File: config.mk
export PLATFORM = ihp-sg13g2
export DESIGN_NAME = mem_access_unit
export DESIGN_NICKNAME = d
export VERILOG_FILES = /design/src/rtl/mem_access_unit.sv
export SDC_FILE = /design/constraint.sdc
export NUM_CORES = 1
export LEC_CHECK = 0
export BUFFER_PORTS_ARGS = -buffer_cell sg13g2_buf_4
export CAP_MARGIN = 20
export CORE_MARGIN = 24
export CORE_UTILIZATION = 37
export DETAILED_ROUTE_END_ITERATION = 10
export MAX_ROUTING_LAYER = Metal4
export SYNTH_ARGS = -nofsm -noshare
export SYNTH_HDL_FRONTEND = slang
export SYNTH_SLANG_ARGS = --single-unit
File: constraint.sdc
create_clock -name clk -period 1.3 [get_ports clk]
set_input_delay 0.26 -clock clk [delete_from_list [all_inputs] [get_ports clk]]
set_output_delay 0.26 -clock clk [all_outputs]
set_load 0.01 [all_outputs]
File: src/rtl/mem_access_unit.sv
// Multi-cycle load/store initiator for a word-wide, byte-addressed data memory.
// Optional range checking is enabled by defining MEM_ACCESS_RANGE_CHECK_EN.
module mem_access_unit #(
  parameter int unsigned MEM_BYTES = 1024
) (
  input  logic        clk,
  input  logic        rst,
  input  logic        req_valid,
  output logic        req_ready,
  input  logic        req_we,
  input  logic [1:0]  req_size,
  input  logic        req_signed,
  input  logic [31:0] req_addr,
  input  logic [31:0] req_wdata,
  output logic        resp_valid,
  output logic [31:0] resp_rdata,
  output logic        resp_err,
  output logic        stall,
  output logic        mem_ce,
  output logic        mem_we,
  output logic [31:0] mem_addr,
  output logic [31:0] mem_wdata,
  input  logic [31:0] mem_rdata
);

  localparam logic [1:0] S_IDLE  = 2'd0;
  localparam logic [1:0] S_READ  = 2'd1;
  localparam logic [1:0] S_WRITE = 2'd2;
  localparam logic [1:0] S_RESP  = 2'd3;

`ifdef MEM_ACCESS_RANGE_CHECK_EN
  localparam logic RANGE_CHECK = 1'b1;
`else
  localparam logic RANGE_CHECK = 1'b0;
`endif

  logic [1:0]  state_q, state_d;
  logic [31:0] addr_q, addr_d;
  logic [1:0]  size_q, size_d;
  logic        we_q, we_d;
  logic        sgn_q, sgn_d;
  logic [31:0] wdata_q, wdata_d;
  logic [31:0] rdata_q, rdata_d;
  logic        err_q, err_d;

  logic [2:0]  nbytes;
  logic [32:0] last_byte;
  logic        misaligned, past_end, acc_err;
  logic [7:0]  ld_byte;
  logic [15:0] ld_half;
  logic [31:0] ld_ext, merged;

  always_comb begin
    nbytes     = req_size[1] ? 3'd4 : (req_size[0] ? 3'd2 : 3'd1);
    last_byte  = {1'b0, req_addr} + {30'b0, nbytes} - 33'd1;
    past_end   = last_byte >= 33'(MEM_BYTES);
    misaligned = ((req_size == 2'b01) && req_addr[0]) ||
                 (req_size[1] && (req_addr[1:0] != 2'b00));
    acc_err    = misaligned || (RANGE_CHECK && past_end);
  end

  always_comb begin
    state_d = state_q;
    addr_d  = addr_q;
    size_d  = size_q;
    we_d    = we_q;
    sgn_d   = sgn_q;
    wdata_d = wdata_q;
    rdata_d = rdata_q;
    err_d   = err_q;
    case (state_q)
      S_IDLE: begin
        if (req_valid) begin
          addr_d  = req_addr;
          size_d  = req_size;
          we_d    = req_we;
          sgn_d   = req_signed;
          wdata_d = req_wdata;
          err_d   = acc_err;
          // Word stores skip the read; sub-word stores need the old word first.
          if (acc_err)                  state_d = S_RESP;
          else if (req_we && req_size[1]) state_d = S_WRITE;
          else                          state_d = S_READ;
        end
      end
      S_READ: begin
        rdata_d = mem_rdata;
        state_d = we_q ? S_WRITE : S_RESP;
      end
      S_WRITE: state_d = S_RESP;
      default: state_d = S_IDLE;
    endcase
  end

  always_ff @(posedge clk) begin
    if (rst) begin
      state_q <= S_IDLE;
      addr_q  <= '0;
      size_q  <= '0;
      we_q    <= 1'b0;
      sgn_q   <= 1'b0;
      wdata_q <= '0;
      rdata_q <= '0;
      err_q   <= 1'b0;
    end else begin
      state_q <= state_d;
      addr_q  <= addr_d;
      size_q  <= size_d;
      we_q    <= we_d;
      sgn_q   <= sgn_d;
      wdata_q <= wdata_d;
      rdata_q <= rdata_d;
      err_q   <= err_d;
    end
  end

  always_comb begin
    ld_byte = rdata_q[{addr_q[1:0], 3'b000} +: 8];
    ld_half = addr_q[1] ? rdata_q[31:16] : rdata_q[15:0];
    case (size_q)
      2'b00:   ld_ext = {{24{sgn_q & ld_byte[7]}}, ld_byte};
      2'b01:   ld_ext = {{16{sgn_q & ld_half[15]}}, ld_half};
      default: ld_ext = rdata_q;
    endcase
    merged = rdata_q;
    if (size_q == 2'b00)      merged[{addr_q[1:0], 3'b000} +: 8] = wdata_q[7:0];
    else if (size_q == 2'b01) merged[{addr_q[1], 4'b0000} +: 16] = wdata_q[15:0];
  end

  always_comb begin
    req_ready  = (state_q == S_IDLE);
    stall      = (state_q == S_READ) || (state_q == S_WRITE) ||
                 ((state_q == S_IDLE) && req_valid && !rst);
    resp_valid = (state_q == S_RESP);
    resp_err   = (state_q == S_RESP) && err_q;
    resp_rdata = ((state_q == S_RESP) && !we_q && !err_q) ? ld_ext : '0;
    mem_ce     = 1'b0;
    mem_we     = 1'b0;
    mem_addr   = '0;
    mem_wdata  = '0;
    if (state_q == S_READ) begin
      mem_ce   = 1'b1;
      mem_addr = {addr_q[31:2], 2'b00};
    end else if (state_q == S_WRITE) begin
      mem_ce    = 1'b1;
      mem_we    = 1'b1;
      mem_addr  = {addr_q[31:2], 2'b00};
      mem_wdata = size_q[1] ? wdata_q : merged;
    end
  end

endmodule

==> results.ini, run 1 <==
[global_route]
antenna_found_initial=0
use_metal4=0.00270
use_metal2=0.212
grt-ovfl-total=0
groute.usage.overall=0.124
globalRoute.busiestLayer=Metal2
metal3_usage=0.150
grt_pass1_vias=6897
grt_max_degree=17
grt_pass1_wl_um=48800

[clocking]
cts_root_buf=buf_8
cts_sinks=103
cts_tree=built
numCtsBuffers=17
cts_hold_buf=0
clock_latency_ns=0.30
clk_pin_slew_ns=0.03
htree_levels=4
clockBufferDepth=2

[min_path]
hold_class=in -> reg

[setup_path]
cp.arrival_ns=1.28
critPathMaxStageDelay_ns=0.22
path_class=reg -> out
crit_fanout=7
critPathSlowestCell=dfrbpq_2
critPathMostFrequentCell=buf_4
worstPathRequired_ns=1.04
crit_path_end_kind=output pin
cp_cell_sequence=mux2_1 > and2_1 > o21ai_1 > buf_4 > buf_1 > a21oi_2 > buf_4
critical_path_buf_inv_count=3
critical_path.top_delay_family=buffers and inverters
start_kind=flop
rrSetupSlack_ns=0.13

[sta]
slew_headroom=0.904
worst_slew_pin_slew_ns=0.242
hold_viol_final=0
rsz0062_at_grt=true
fmax_mhz=647
setup_viol=96
slew_viol_final=0
fin_ws_ns=-0.245
drv_fanout=1
period_needed_ns=1.54
holdWs_ns=0.126
fin_worst_skew_ns=0.00518
period_share=1.19

[route]
drt-total-wl_um=33100
vias=6495
drc=0
ant_nets=0
via_per_inst=5.36
dr.pass1.iters=4
wl_per_cell_um=27.3
drtIter0Drc=313

[power]
power_density_nw_per_um2=559
vdd_drop_max_v=0.0157
pwr-share-seq=0.502
leakage_nw=899
switchingPower_mw=2.12
power.share.clock=0.294
swShare=0.220
p_int_mw=7.51
power_frac_comb=0.203

[cells_and_area]
multi_input_comb_area_um2=5630
fin_nets=1308
seqCellArea_um2=5050
final_common_cell=nand2_1
layout_common_cells=239 x nand2_1, 188 x buf_4, 103 x tiehi
fill_cells=1648
diodes=0
drive_gt1_frac=0.325
syn_to_final_growth_pct=53.7
stdcell_area_um2=17200

[floorplanning]
dieWidth_um=222
die_h_um=222
io_pins=205
die_area_um2=49300
start_util=0.380
tap_cells=0
coreArea_um2=29600
rows=45

[run_status]
violations=fanout limit, setup timing
status=finished with violations

[placed_design]
routabilityCongestion=0.710
hpwl_um=27200
placed_area_um2=15100
io_buffers=202

[logic_synthesis]
postSynthAreaPerCell_um2=14.1
synth-seq-area-share=0.450
syn_inst=797
ys_warn_count=1
ys_seq_elements=103
synthesis.area_um2=11200
yosysUniqueCellTypes=31

[flow_run]
maxCapViolations=0

## registers in the layout, summed over array words and instances, names as in the netlist
signal / flops
size_q: 2
wdata_q: 32
rdata_q: 32
we_q: 1
sgn_q: 1
addr_q: 32
err_q: 1
state_q: 2
## synth_stat cells
cell	n	area [µm²]
or3_1	2	25.4
nand3b_1	1	12.7
nor2b_2	2	25.4
nor2_1	16	116
a21oi_2	13	189
and3_1	1	12.7
nand2_2	1	10.9
or2_1	4	36.3
buf_4	6	87.1
nand2b_1	9	81.6
inv_1	10	54.4
o21ai_1	33	299
nand2_1	253	1840
a221oi_1	2	29.0
buf_2	35	318
dfrbpq_1	103	5050
a21o_1	3	38.1
buf_16	1	45.4
a21oi_1	140	1270
nand3_1	18	163
inv_2	2	14.5
and2_1	38	345
nor3_1	8	72.6
nor2b_1	17	154
nor2_2	3	32.7
mux2_1	10	181
tielo	1	7.26
tiehi	1	7.26
buf_1	25	181
buf_8	8	189
a22oi_1	31	336
## worst min-delay path, delay by kind of cell
family	cells	cell delay [ns]
compound gates	1	0.04
buf+inv	1	0.06
simple gates	1	0.03
## per-layer routing
| metal | up-vias | wire (µm) |
|---|---|---|
| Metal5 | - | 0 |
| Metal4 | 0 | 1060 |
| Metal3 | 121 | 15400 |
| Metal2 | 2926 | 16700 |
| Metal1 | 3448 | - |
## kinds of logic (layout without fill, tap and decap cells)
| logic type | count (synthesis) | count (layout) | share of synthesized area |
|---|---|---|---|
| mux | 10 | 10 | 0.0162 |
| simple gates | 373 | 373 | 0.261 |
| other cells | 2 | 105 | 0.00129 |
| buf+inv | 87 | 399 | 0.0793 |
| flops | 103 | 103 | 0.450 |
| compound gates | 222 | 222 | 0.193 |
## through the flow
stage                     utilization  setup TNS (ns)  cells  power (mW)  setup slack, ns
final                           0.583          -15.81   1212        9.64           -0.245
after global routing            0.583          -24.58   1212        10.0           -0.350
after CTS                       0.576          -15.76   1210        9.64           -0.263
after detailed placement        0.513         -0.0226   1156        6.48          -0.0107
after global placement          0.513               0   1156        6.46           0.0136
after floorplan                     -               0    900        5.75            0.187
## final timing paths
| kind | from | end | cells after the start |
|---|---|---|---|
| max reg2reg | state_q[1] | rdata_q[28] | 7 |
| max | addr_q[1] | resp_rdata[31] | 7 |
| min | req_addr[19] | addr_q[19] | 3 |
| min reg2reg | addr_q[2] | addr_q[2] | 2 |
## layout make-up
| type | count | area share |
|---|---|---|
| sequential | 103 | 0.293 |
| clock buffer | 17 | 0.0435 |
| tie | 105 | 0.0442 |
| timing repair buffer | 361 | 0.285 |
| multi-input combinational | 605 | 0.327 |
| clock inverter | 9 | 0.00284 |
| inverter | 12 | 0.00432 |
## what timing repair did
item	in CTS	in global routing
setup buffers	29	5
pin swaps	45	16
gates resized for setup	145	32
endpoints found under the setup margin	97	114
## power groups by stage
stage | combinational (mW) | sequential [mW] | clock, mW
6_report | 1.96 | 4.84 | 2.84
5_1_grt | 2.14 | 4.86 | 3.02
4_1_cts | 1.90 | 4.84 | 2.90
3_5_place_dp | 1.60 | 4.87 | 0
3_3_place_gp | 1.59 | 4.87 | 0
2_1_floorplan | 0.955 | 4.80 | 0
(Power assumes the default switching activity.)
==> run 2, diff against run 1 <==
- ABC_AREA: default -> 1
==> results.ini, run 2 <==
[setup_path]
cp_cell_sequence=buf_8 > nand2_2 > nor2_2 > nand2_1 > o21ai_1 > nand2_1 > nand2_2 > buf_1 > nor2b_1 > nor2b_1 > buf_4  ; was mux2_1 > and2_1 > o21ai_1 > buf_4 > buf_1 > a21oi_2 > buf_4
r2r-start=state_q[0]  ; was state_q[1]
reg2reg_to=rdata_q[11]  ; was rdata_q[28]
crit_cells=11  ; was 7
crit_path_start=addr_q[1]  ; unchanged
reg2reg_depth=7  ; unchanged
crit_path_end_kind=output pin  ; unchanged
crit_fanout=7  ; unchanged
critical_path_buf_inv_count=3  ; unchanged
cp.arrival_ns=1.33  ; was 1.28 ns
critical_path.top_delay_family=simple AND/OR/NAND/NOR gates  ; was buffers and inverters
worstPathRequired_ns=1.04  ; about the same
rrSetupSlack_ns=0.11  ; was 0.13 ns
start_kind=flop  ; unchanged
critPathMaxStageDelay_ns=0.19  ; was 0.22 ns
critPathSlowestCell=dfrbpq_2  ; unchanged
path_class=reg -> out  ; unchanged
crit_end=resp_rdata[17]  ; was resp_rdata[31]

[global_route]
grt_pass1_wl_um=48300  ; was 48800 µm
groute.usage.overall=0.125  ; was 0.124
grt_max_degree=17  ; unchanged
use_metal4=0.00355  ; was 0.00270
grt-ovfl-total=0  ; unchanged
metal3_usage=0.153  ; was 0.150
use_metal2=0.211  ; was 0.212
globalRoute.busiestLayer=Metal2  ; unchanged
antenna_found_initial=0  ; unchanged
grt_pass1_vias=6753  ; was 6897

[cells_and_area]
drive_gt1_frac=0.332  ; was 0.325
final_cells=1216  ; was 1212
top_regs=addr_q: 32 flops, rdata_q: 32 flops, wdata_q: 32 flops  ; unchanged
final_common_cell=buf_4  ; was nand2_1
fin_nets=1312  ; was 1308
layout_common_cells=182 x buf_4, 131 x a21oi_1, 124 x o21ai_1  ; was 239 x nand2_1, 188 x buf_4, 103 x tiehi
syn_to_final_growth_pct=56.3  ; was 53.7%
stdcell_area_um2=17100  ; was 17200 µm²
post-route-util=0.599  ; was 0.583
fill_cells=1555  ; was 1648
diodes=0  ; unchanged

[sta]
hold_viol_final=0  ; unchanged
setup_viol=95  ; was 96
period_share=1.23  ; was 1.19
holdWs_ns=0.113  ; was 0.126 ns
worst_slew_pin_slew_ns=0.217  ; was 0.242 ns
slew_viol_final=0  ; unchanged
fin_worst_skew_ns=0.00348  ; was 0.00518 ns
slew_headroom=0.913  ; was 0.904
setup_tns_ns=-16.31  ; was -15.81 ns
fin_ws_ns=-0.293  ; was -0.245 ns
period_needed_ns=1.59  ; was 1.54 ns
rsz0062_at_grt=true  ; unchanged
fmax_mhz=628  ; was 647 MHz
drv_fanout=1  ; unchanged

[clocking]
clockBufferDepth=2  ; unchanged
clock_latency_ns=0.30  ; about the same
cts_sinks=103  ; unchanged
htree_levels=4  ; unchanged
numCtsBuffers=17  ; unchanged
cts_hold_buf=0  ; unchanged
cts_root_buf=buf_8  ; unchanged
cts_tree=built  ; unchanged
clk_pin_slew_ns=0.03  ; about the same

[min_path]
min-delay-start=rst  ; was req_addr[19]
hold_depth=2  ; was 3
hold_class=in -> reg  ; unchanged

[floorplanning]
dieWidth_um=220  ; was 222 µm
tap_cells=0  ; unchanged
start_util=0.383  ; was 0.380
coreArea_um2=28600  ; was 29600 µm²
die_h_um=220  ; was 222 µm
io_pins=205  ; unchanged
die_area_um2=48400  ; was 49300 µm²
rows=44  ; was 45

[route]
ant_nets=0  ; unchanged
wl_per_cell_um=27.5  ; was 27.3 µm
vias=6500  ; was 6495
via_per_inst=5.35  ; was 5.36
drtIter0Drc=362  ; was 313
drc=0  ; unchanged
drt-total-wl_um=33400  ; was 33100 µm
dr.pass1.iters=5  ; was 4

[run_status]
status=finished with violations  ; unchanged
violations=fanout limit, setup timing  ; unchanged

[flow_run]
maxCapViolations=0  ; unchanged

[power]
power_density_nw_per_um2=620  ; was 559 nW/µm²
totalPowerFinal_mw=10.6  ; was 9.64 mW
vdd_drop_max_v=0.0271  ; was 0.0157 V
leakage_nw=856  ; was 899 nW

[logic_synthesis]
synthesis.area_um2=10900  ; was 11200 µm²
yosysUniqueCellTypes=29  ; was 31
synthTopCellsByCount=164 x a21oi_1, 124 x o21ai_1, 114 x inv_1, 103 x dfrbpq_1, 60 x nand2_1  ; was 253 x nand2_1, 140 x a21oi_1, 103 x dfrbpq_1, 38 x and2_1, 35 x buf_2
synth_top_cell_area_share=0.461  ; was 0.450
ys_seq_elements=103  ; unchanged
synthFlopType=dfrbpq_1  ; unchanged
yosysMostFrequentCell=a21oi_1  ; was nand2_1
syn_inst=789  ; was 797
postSynthAreaPerCell_um2=13.9  ; was 14.1 µm²
synth.area.top_cells=dfrbpq_1 46%, a21oi_1 14%, o21ai_1 10%  ; was dfrbpq_1 45%, nand2_1 16%, a21oi_1 11%
yosysTopAreaCell=dfrbpq_1  ; unchanged
ys_warn_count=1  ; unchanged
synth-seq-area-share=0.461  ; was 0.450

[placed_design]
io_buffers=202  ; unchanged
hpwl_um=27200  ; about the same
dp_worst_setup_slack_ns=-0.0266  ; was -0.0107 ns
routabilityCongestion=0.729  ; was 0.710
placed_area_um2=15100  ; about the same
placedCellCount=1160  ; was 1156

## run 2: cell count changes after synthesis, sizes merged, moves of 14 or more
| cell | previous run | this run |
|---|---|---|
| buf | 75 | 60 |
| o21ai | 33 | 124 |
| nand3 | 18 | 4 |
| inv | 12 | 119 |
| nor2 | 19 | 52 |
| and2 | 38 | 0 |
| nand2 | 254 | 65 |
| nor2b | 19 | 43 |
## run 2: layer usage
metal,vias to the layer above,wire length (µm)
Metal5,-,0
Metal4,0,1460
Metal3,196,15500
Metal2,2866,16500
Metal1,3438,-
## run 2: cell type report
class | count | area [µm²] | share of cell area
clock inverters | 9 | 49.0 | 0.00286
flip-flops and latches | 103 | 5050 | 0.295
tie cells | 105 | 762 | 0.0445
repair buffers | 358 | 4850 | 0.284
clock buffers | 17 | 749 | 0.0438
multi-input cells | 505 | 4920 | 0.288
inverters | 119 | 715 | 0.0418
## run 2: cells by family after synthesis
logic type             synth area share
other                           0.00133
AOI/OAI and AO/OA                 0.277
and+or+nand+nor                   0.142
DFF                               0.461
buffers and inverters             0.119
## run 2: how the worst min path moves through the flow
stage / end / slack, ns
2_1_floorplan: wdata_q[31] / 0.27
3_3_place_gp: wdata_q[29] / 0.28
3_5_place_dp: wdata_q[28] / 0.28
4_1_cts: rdata_q[30] / 0.09
5_1_grt: state_q[1] / 0.09
6_report: state_q[1] / 0.11
## run 2: what timing repair did
action,in CTS,in global routing
resized for setup,87,87
setup buffers,26,8
pin swaps,10,15
endpoints found under the setup margin,96,101
## run 2: report_power, final
group	internal, mW	switching, mW
registers	4.88	0.277
logic	1.27	1.34
clock network	1.86	0.972
total	8.01	2.59
==> run 3, diff against run 2 <==
- CORE_UTILIZATION: 37 -> 34
- clock period: 1.3 -> 1.95 ns (I/O delays scaled with it)
==> results.ini, run 3 (synthesized netlist as in run 2, its figures left out) <==
[sta]
hold_viol_final=0  ; unchanged
holdWs_ns=0.238  ; was 0.113 ns
fin_ws_ns=0.0968  ; was -0.293 ns
fmax_mhz=540
setup_viol=0  ; was 95
period_share=0.950
fin_worst_skew_ns=0.00779  ; was 0.00348 ns
worst_slew_pin_slew_ns=0.353  ; was 0.217 ns
drv_fanout=1  ; unchanged
slew_headroom=0.859  ; was 0.913
period_needed_ns=1.85
slew_viol_final=0  ; unchanged

[clocking]
cts_hold_buf=0  ; unchanged
clock_latency_ns=0.30  ; about the same
htree_levels=4  ; unchanged
cts_sinks=103  ; unchanged
cts_root_buf=buf_8  ; unchanged
cts_tree=built  ; unchanged
clockBufferDepth=2  ; unchanged
numCtsBuffers=17  ; unchanged
clk_pin_slew_ns=0.03  ; about the same

[floorplanning]
rows=46  ; was 44
dieWidth_um=227  ; was 220 µm
die_h_um=227  ; was 220 µm
coreArea_um2=31100  ; was 28600 µm²
die_area_um2=51700  ; was 48400 µm²
start_util=0.352  ; was 0.383
io_pins=205  ; unchanged
tap_cells=0  ; unchanged

[setup_path]
worstPathRequired_ns=1.56  ; was 1.04 ns
reg2reg_depth=9  ; was 7
cp.arrival_ns=1.46  ; was 1.33 ns
rrSetupSlack_ns=0.47  ; was 0.11 ns
start_kind=flop  ; unchanged
crit_fanout=8  ; was 7
r2r-start=state_q[0]  ; unchanged
path_class=reg -> out  ; unchanged
crit_path_end_kind=output pin  ; unchanged
reg2reg_to=rdata_q[24]  ; was rdata_q[11]

[route]
drtIter0Drc=362  ; unchanged
via_per_inst=5.45  ; was 5.35
ant_nets=0  ; unchanged
drt-total-wl_um=32200  ; was 33400 µm
dr.pass1.iters=4  ; was 5
drc=0  ; unchanged
vias=6284  ; was 6500
wl_per_cell_um=27.9  ; was 27.5 µm

[run_status]
status=finished with violations  ; unchanged
violations=fanout limit  ; was fanout limit, setup timing

[cells_and_area]
diodes=0  ; unchanged
drive_gt1_frac=0.241  ; was 0.332
fill_cells=1890  ; was 1555
top_regs=addr_q: 32 flops, rdata_q: 32 flops, wdata_q: 32 flops  ; unchanged
seqCellArea_um2=5050  ; about the same
post-route-util=0.499  ; was 0.599
stdcell_area_um2=15500  ; was 17100 µm²
syn_to_final_growth_pct=42.0  ; was 56.3%
multi_input_comb_area_um2=4600  ; was 4920 µm²
fin_nets=1250  ; was 1312
final_common_cell=buf_4  ; unchanged
layout_common_cells=203 x buf_4, 164 x a21oi_1, 124 x o21ai_1  ; was 182 x buf_4, 131 x a21oi_1, 124 x o21ai_1

[power]
power_density_nw_per_um2=426  ; was 620 nW/µm²
leakage_nw=1070  ; was 856 nW
vdd_drop_max_v=0.00725  ; was 0.0271 V
totalPowerFinal_mw=6.62  ; was 10.6 mW

[placed_design]
dp_worst_setup_slack_ns=0.305  ; was -0.0266 ns
io_buffers=202  ; unchanged
routabilityCongestion=0.723  ; was 0.729
hpwl_um=27100  ; was 27200 µm
placed_area_um2=14600  ; was 15100 µm²

[min_path]
min-delay-start=rst  ; unchanged
hold_depth=2  ; unchanged
hold_class=in -> reg  ; unchanged
hold_end=state_q[1]  ; unchanged

[global_route]
grt-ovfl-total=0  ; unchanged
grt_pass1_vias=6458  ; was 6753
grt_max_degree=17  ; unchanged
groute.usage.overall=0.113  ; was 0.125
antenna_found_initial=0  ; unchanged
grt_pass1_wl_um=46800  ; was 48300 µm

[flow_run]
maxCapViolations=0  ; unchanged

[run 3: how the worst max path moves through the flow]
stage / start / endpoint / slack [ns]
global route: size_q[1] / mem_wdata[20] / -0.01
CTS: size_q[1] / resp_rdata[27] / 0.008
finish: size_q[1] / mem_wdata[23] / 0.1
floorplan: addr_q[1] / resp_rdata[21] / 0.62
detailed placement: addr_q[1] / resp_rdata[27] / 0.31
global placement: addr_q[1] / resp_rdata[26] / 0.34
[run 3: per-stage QoR]
stage | TNS, ns | std cells
floorplan | 0 | 892
global placement | 0 | 1120
detailed placement | 0 | 1120
CTS | 0 | 1146
global route | -0.0325 | 1154
finish | 0 | 1154
[run 3: power breakdown]
| part | internal [mW] | switching [mW] |
|---|---|---|
| logic | 0.542 | 0.741 |
| registers | 3.25 | 0.190 |
| clock network | 1.24 | 0.650 |
| total | 5.04 | 1.58 |
[run 3: repair_timing]
item | 4_1_cts | 5_1_grt
resized for setup | 1 | 16
endpoints found under the setup margin | 18 | 54
pin swaps | 0 | 3
setup buffers | 0 | 8
[run 3: routing by layer]
metal	wire length, µm	up-vias	global-route usage
Metal2	16100	2855	0.196
Metal5	0	-	-
Metal1	-	3311	-
Metal3	15200	118	0.136
Metal4	932	0	0.00187
[run 3: cell type report]
type                       count  share of cell area
multi-input combinational    505               0.296
inverter                     119              0.0445
sequential                   103               0.325
clock inverter                 9             0.00315
timing repair buffer         296               0.235
tie                          105              0.0490
clock buffer                  17              0.0482
[run 3: critical path, cell delays in order (launching register included)]
cell,delay [ns]
dfrbpq_1,0.21
inv_2,0.09
nand2_1,0.11
a21oi_2,0.20
buf_1,0.21
a22oi_1,0.10
a21oi_1,0.11
buf_4,0.13
